$ cat src/rtl/ti_adc_pkg.sv
// ti_adc_pkg: shared state encodings, defaults and helpers for the TI-ADC calibration logic
package ti_adc_pkg;
  typedef enum logic [1:0] {IDLE = 2'd0, CAL = 2'd1, GAP = 2'd2} state_t;
  localparam int ADC_WAYS_DEF = 8;
  function automatic int clog2(input int v);
    int r;
    r = 0;
    while ((1 << r) < v) r++;
    return r;
  endfunction
endpackage

$ cat src/rtl/ti_rr_arbiter.sv
// ti_rr_arbiter: combinational round-robin picker, first request strictly after ptr
module ti_rr_arbiter #(
  parameter int N = 8,
  parameter int W = 3
) (
  input  logic [N-1:0] req,
  input  logic [W-1:0] ptr,
  output logic [N-1:0] gnt,
  output logic [W-1:0] idx,
  output logic         any
);
  // scan from farthest to nearest so the nearest requester after ptr wins
  always_comb begin
    gnt = '0;
    idx = '0;
    any = 1'b0;
    for (int i = N; i >= 1; i--) begin
      if (req[(int'(ptr) + i) % N]) begin
        gnt = '0;
        gnt[(int'(ptr) + i) % N] = 1'b1;
        idx = W'((int'(ptr) + i) % N);
        any = 1'b1;
      end
    end
  end
endmodule

$ cat src/rtl/ti_cal_scheduler.sv
// ti_cal_scheduler: frame-aligned round-robin background calibration scheduler for a TI SAR-ADC
module ti_cal_scheduler import ti_adc_pkg::*; #(
  parameter int ADC_WAYS = ADC_WAYS_DEF,
  parameter int CLK_INIT = 0,
  parameter int CAL_LEN  = 16,
  parameter int GAP_LEN  = 2,
  parameter int IDX_W    = clog2(ADC_WAYS)
) (
  input  logic                clk,
  input  logic                rst,
  input  logic                en,
  input  logic [ADC_WAYS-1:0] cal_req,
  output logic [IDX_W-1:0]    slot,
  output logic [ADC_WAYS-1:0] cal_gnt,
  output logic [IDX_W-1:0]    cal_way,
  output logic                cal_busy,
  output logic [ADC_WAYS-1:0] way_valid,
  output logic                cal_done,
  output logic                cal_abort
);
  localparam int CNT_W = clog2(CAL_LEN > GAP_LEN ? CAL_LEN : GAP_LEN) + 1;
  state_t state, state_n;
  logic [CNT_W-1:0] cnt, cnt_n;
  logic [IDX_W-1:0] ptr, ptr_n, way_n, pick_idx;
  logic [ADC_WAYS-1:0] gnt_q, gnt_n, pick_gnt;
  logic done_n, abort_n, pick_any, fb, arb;
  assign fb = slot == IDX_W'(ADC_WAYS - 1);
  assign cal_busy = state == CAL;
  assign cal_gnt = cal_busy ? gnt_q : '0;
  assign way_valid = ~cal_gnt;
  ti_rr_arbiter #(.N(ADC_WAYS), .W(IDX_W)) u_arb (
    .req(cal_req),
    .ptr(ptr),
    .gnt(pick_gnt),
    .idx(pick_idx),
    .any(pick_any)
  );
  // state register and slot counter tracking the TI clock rotation
  always_ff @(posedge clk or negedge rst) begin
    if (!rst) begin
      slot      <= IDX_W'(CLK_INIT);
      state     <= IDLE;
      cnt       <= '0;
      ptr       <= IDX_W'(ADC_WAYS - 1);
      cal_way   <= '0;
      gnt_q     <= '0;
      cal_done  <= 1'b0;
      cal_abort <= 1'b0;
    end else begin
      slot      <= fb ? '0 : slot + 1'b1;
      state     <= state_n;
      cnt       <= cnt_n;
      ptr       <= ptr_n;
      cal_way   <= way_n;
      gnt_q     <= gnt_n;
      cal_done  <= done_n;
      cal_abort <= abort_n;
    end
  end
  // next-state logic, evaluated only on frame boundaries
  always_comb begin
    state_n = state;
    cnt_n   = cnt;
    ptr_n   = ptr;
    way_n   = cal_way;
    gnt_n   = gnt_q;
    done_n  = 1'b0;
    abort_n = 1'b0;
    arb     = 1'b0;
    if (fb) begin
      case (state)
        IDLE: arb = 1'b1;
        CAL: begin
          abort_n = !en || !cal_req[cal_way];
          done_n  = !abort_n && cnt == CNT_W'(CAL_LEN - 1);
          if (abort_n || done_n) begin
            state_n = (GAP_LEN == 0) ? IDLE : GAP;
            cnt_n   = '0;
          end else cnt_n = cnt + 1'b1;
        end
        GAP: begin
          if (cnt == CNT_W'(GAP_LEN - 1)) begin
            state_n = IDLE;
            arb     = 1'b1;
          end else cnt_n = cnt + 1'b1;
        end
        default: state_n = IDLE;
      endcase
    end
    if (arb && en && pick_any) begin
      state_n = CAL;
      cnt_n   = '0;
      ptr_n   = pick_idx;
      way_n   = pick_idx;
      gnt_n   = pick_gnt;
    end
  end
endmodule

$ cat config.mk
export PLATFORM = ihp-sg13g2
export DESIGN_NAME = ti_cal_scheduler
export DESIGN_NICKNAME = d
export VERILOG_FILES = /design/src/rtl/ti_adc_pkg.sv /design/src/rtl/ti_rr_arbiter.sv /design/src/rtl/ti_cal_scheduler.sv
export SDC_FILE = /design/constraint.sdc
export NUM_CORES = 1
export LEC_CHECK = 0
export BUFFER_PORTS_ARGS = -buffer_cell sg13g2_buf_4
export CAP_MARGIN = 10
export CORE_AREA = 22 22 135 138
export CTS_BUF_LIST = sg13g2_buf_2
export DETAILED_ROUTE_END_ITERATION = 6
export DIE_AREA = 0 0 157 160
export PLACE_DENSITY_LB_ADDON = 0.12
export RECOVER_POWER = 25
export SLEW_MARGIN = 10
export SYNTH_ARGS = -nofsm -noshare
export SYNTH_HDL_FRONTEND = slang
export SYNTH_SLANG_ARGS = --single-unit
$ cat constraint.sdc
create_clock -name clk -period 2 [get_ports clk]
set_clock_uncertainty 0.1 [all_clocks]
set_input_delay 0.1 -clock clk [delete_from_list [all_inputs] [get_ports clk]]
set_output_delay 0.1 -clock clk [all_outputs]
set_load 0.05 [all_outputs]
==> flow_metrics.env <==
export IMPL_vias=3679
export IMPL_track_usage_pct=7.89
export IMPL_worst_slew_pin_slew_ps=286
export IMPL_setup_tns_ps=0
export IMPL_netlist_area_leader_share_pct=22.7
export IMPL_crit_fanout=7
export IMPL_min_path_type="reg -> reg"
export IMPL_clk_pin_slew_ps=80
export IMPL_layout_drive_gt1_share_pct=12.5
export IMPL_via_per_inst=7.09
export IMPL_antenna_cells=0
export IMPL_place_inst=506
export IMPL_ioPinCount=36
export IMPL_period_minus_slack_ps=1870
export IMPL_netlist_instances=443
export IMPL_status="completed"
export IMPL_fmax_mhz=535
export IMPL_setup_viol=0
export IMPL_r2r_start="ptr[1]"
export IMPL_tap_cells=0
export IMPL_clock_sinks=26
export IMPL_critPathLaunch="ptr[1]"
export IMPL_period_share_pct=93.5
export IMPL_final_cells=519
export IMPL_yosysTopAreaCell="dfrbpq_1"
export IMPL_synth_area_per_cell_sq_um=12.7
export IMPL_rows=30
export IMPL_initial_utilization_pct=43.9
export IMPL_min_delay_start="gnt_q[4]"
export IMPL_cts_tree="done"
export IMPL_synth_net_count=454
export IMPL_cts_buffers=5
export IMPL_rsz0062_at_grt="true"
export IMPL_clock_latency_ps=210
export IMPL_place_hpwl_mm=11.9
export IMPL_slew_headroom_pct=88.6
export IMPL_grt_antenna_before_repair=0
export IMPL_grt_pass1_vias=3477
export IMPL_worstSetupStartpointType="flop"
export IMPL_grt_pass1_wl_mm=22.7
export IMPL_worstRegToRegCells=9
export IMPL_die_h_microns=160
export IMPL_htreeDepth=2
export IMPL_ys_warn_count=1
export IMPL_p_total_mw=0.987
export IMPL_ys_top_cells_by_count="49 x o21ai_1, 40 x nor2_1, 39 x a21oi_1"
export IMPL_gp_congestion=0.549
export IMPL_die_w_microns=157
export IMPL_synthMostInstantiatedCell="o21ai_1"
export IMPL_r2r_slack_ps=130
export IMPL_port_buffer_count=35
export IMPL_endpoint_kind="flop"
export IMPL_wl_per_cell_microns=28.5
export IMPL_dr_pass1_iters=4
export IMPL_synth_seq_cells=26
export IMPL_ant_nets=0
export IMPL_wirelength_mm=14.8
export IMPL_crit_arrival_ps=1860
export IMPL_final_hold_violation_count=0
export IMPL_coreArea_sq_mm=0.0128
export IMPL_yosysUniqueCellTypes=32
export IMPL_p_leak_nw=426
export IMPL_synthToLayoutAreaGrowth_pct=13.9
export IMPL_first_iter_violations=417
export IMPL_critical_path_endpoint="gnt_q[3]"
export IMPL_crit_type="reg -> reg"
export IMPL_required_ps=1990
export IMPL_whs_path_depth=2
export IMPL_synthFlopType="dfrbpq_1"
export IMPL_synth_area_sq_mm=0.00562
export IMPL_nets=530
export IMPL_power_density_mw_per_mm2=154
export IMPL_cts_buffer_depth=2
export IMPL_drv_cap=0
export IMPL_irDropWorstVdd_v=0.00427
export IMPL_cts_root_buf="buf_2"
export IMPL_holdWs_ps=204
export IMPL_die_area_sq_mm=0.0251
export IMPL_drv_slew=0
export IMPL_seq_area_frac_synth_pct=22.7
export IMPL_yosys_top_cells_area="dfrbpq_1 23%, o21ai_1 7.9%, mux4_1 7.5%, a21oi_1 6.3%, mux2_1 5.2%"
export IMPL_regToRegEndpoint="gnt_q[3]"
export IMPL_fanout_violations=0
export IMPL_drc=0
export IMPL_grt_overflow=0
export IMPL_grt_max_degree=9
critical path: stages (launching register included):
cell and delay (ps):
dfrbpq_2 250, buf_1 110, mux4_1 320, and3_1 120, buf_1 100, a21oi_1 220, buf_1 220, o21ai_1 80
a221oi_1 150, o21ai_1 100
sequential cells by signal, summed over array words and instances, names as in the netlist:
name and flops:
cal_way 3, gnt_q 8, ptr 3, cal_done 1
state 2, cnt 5, cal_abort 1, slot 3
worst min path at each step:
stage	slack, ps	to
after floorplan	100	cal_abort
after global placement	180	gnt_q[4]
after detailed placement	180	gnt_q[4]
after CTS	200	gnt_q[6]
after global routing	220	gnt_q[6]
final	200	gnt_q[4]
cells in the final DEF (no fill, tap or decap), drive strengths merged:
cell and n:
xnor2 2, nand2 37, xor2 1, mux4 11
or2 5, a21o 10, and3 9, or3 2
nor2 40, dfrbpq 26, o21ai 49, a221oi 14
and2 26, buf 122, and4 2, inv 21
nand4 5, mux2 16, nand2b 12, or4 3
a21oi 39, nor4 7, nor2b 11, nor3 12
a22oi 8, dlygate4sd3 2, nand3b 6, nand3 21
logic make-up after synthesis:
logic type / Yosys count / share of synthesized area, %
AO/OA/AOI/OAI: 120 / 21.6
multiplexers: 27 / 12.6
flip-flops: 26 / 22.7
AND/OR/NAND/NOR: 198 / 31.6
buffers and inverters: 69 / 10.7
XOR/XNOR: 3 / 0.775
power breakdown:
| part | internal [mW] | total [mW] | switching [mW] |
|---|---|---|---|
| logic | 0.0626 | 0.159 | 0.0963 |
| registers | 0.667 | 0.667 | 0 |
| clock network | 0.0534 | 0.161 | 0.107 |
layer usage:
metal / wire length [microns] / global-route usage [%]
Metal2: 7140 / 19.9
Metal4: 1070 / 0.127
Metal3: 6550 / 12.4
Metal5: 41 / 0
through the flow:
step | setup WS [ps] | area (sq um) | utilization (%)
3_5_place_dp | -33.4 | 6270 | 49.0
6_report | 129 | 6400 | 50.1
4_1_cts | 35.0 | 6370 | 49.8
5_1_grt | -3.66 | 6400 | 50.1
3_3_place_gp | 2.68 | 6270 | 49.0
2_1_floorplan | 372 | 5620 | -
layout make-up:
cell class / count / area [sq um]
Clock inverter: 2 / 10.9
Inverter: 19 / 105
Sequential cell: 26 / 1280
Multi-Input combinational cell: 348 / 3760
Clock buffer: 5 / 45.4
Fill cell: 805 / 6390
Timing Repair Buffer: 119 / 1200
timing repair:
item | 4_1_cts | 5_1_grt
gates resized for setup | 2 | 9
pin swaps | 0 | 3
endpoints found under the hold margin | 7 | 0
hold buffers | 2 | 0
setup buffers | 0 | 4
endpoints found under the setup margin | 16 | 17
Power figures use the tool's default switching activity.
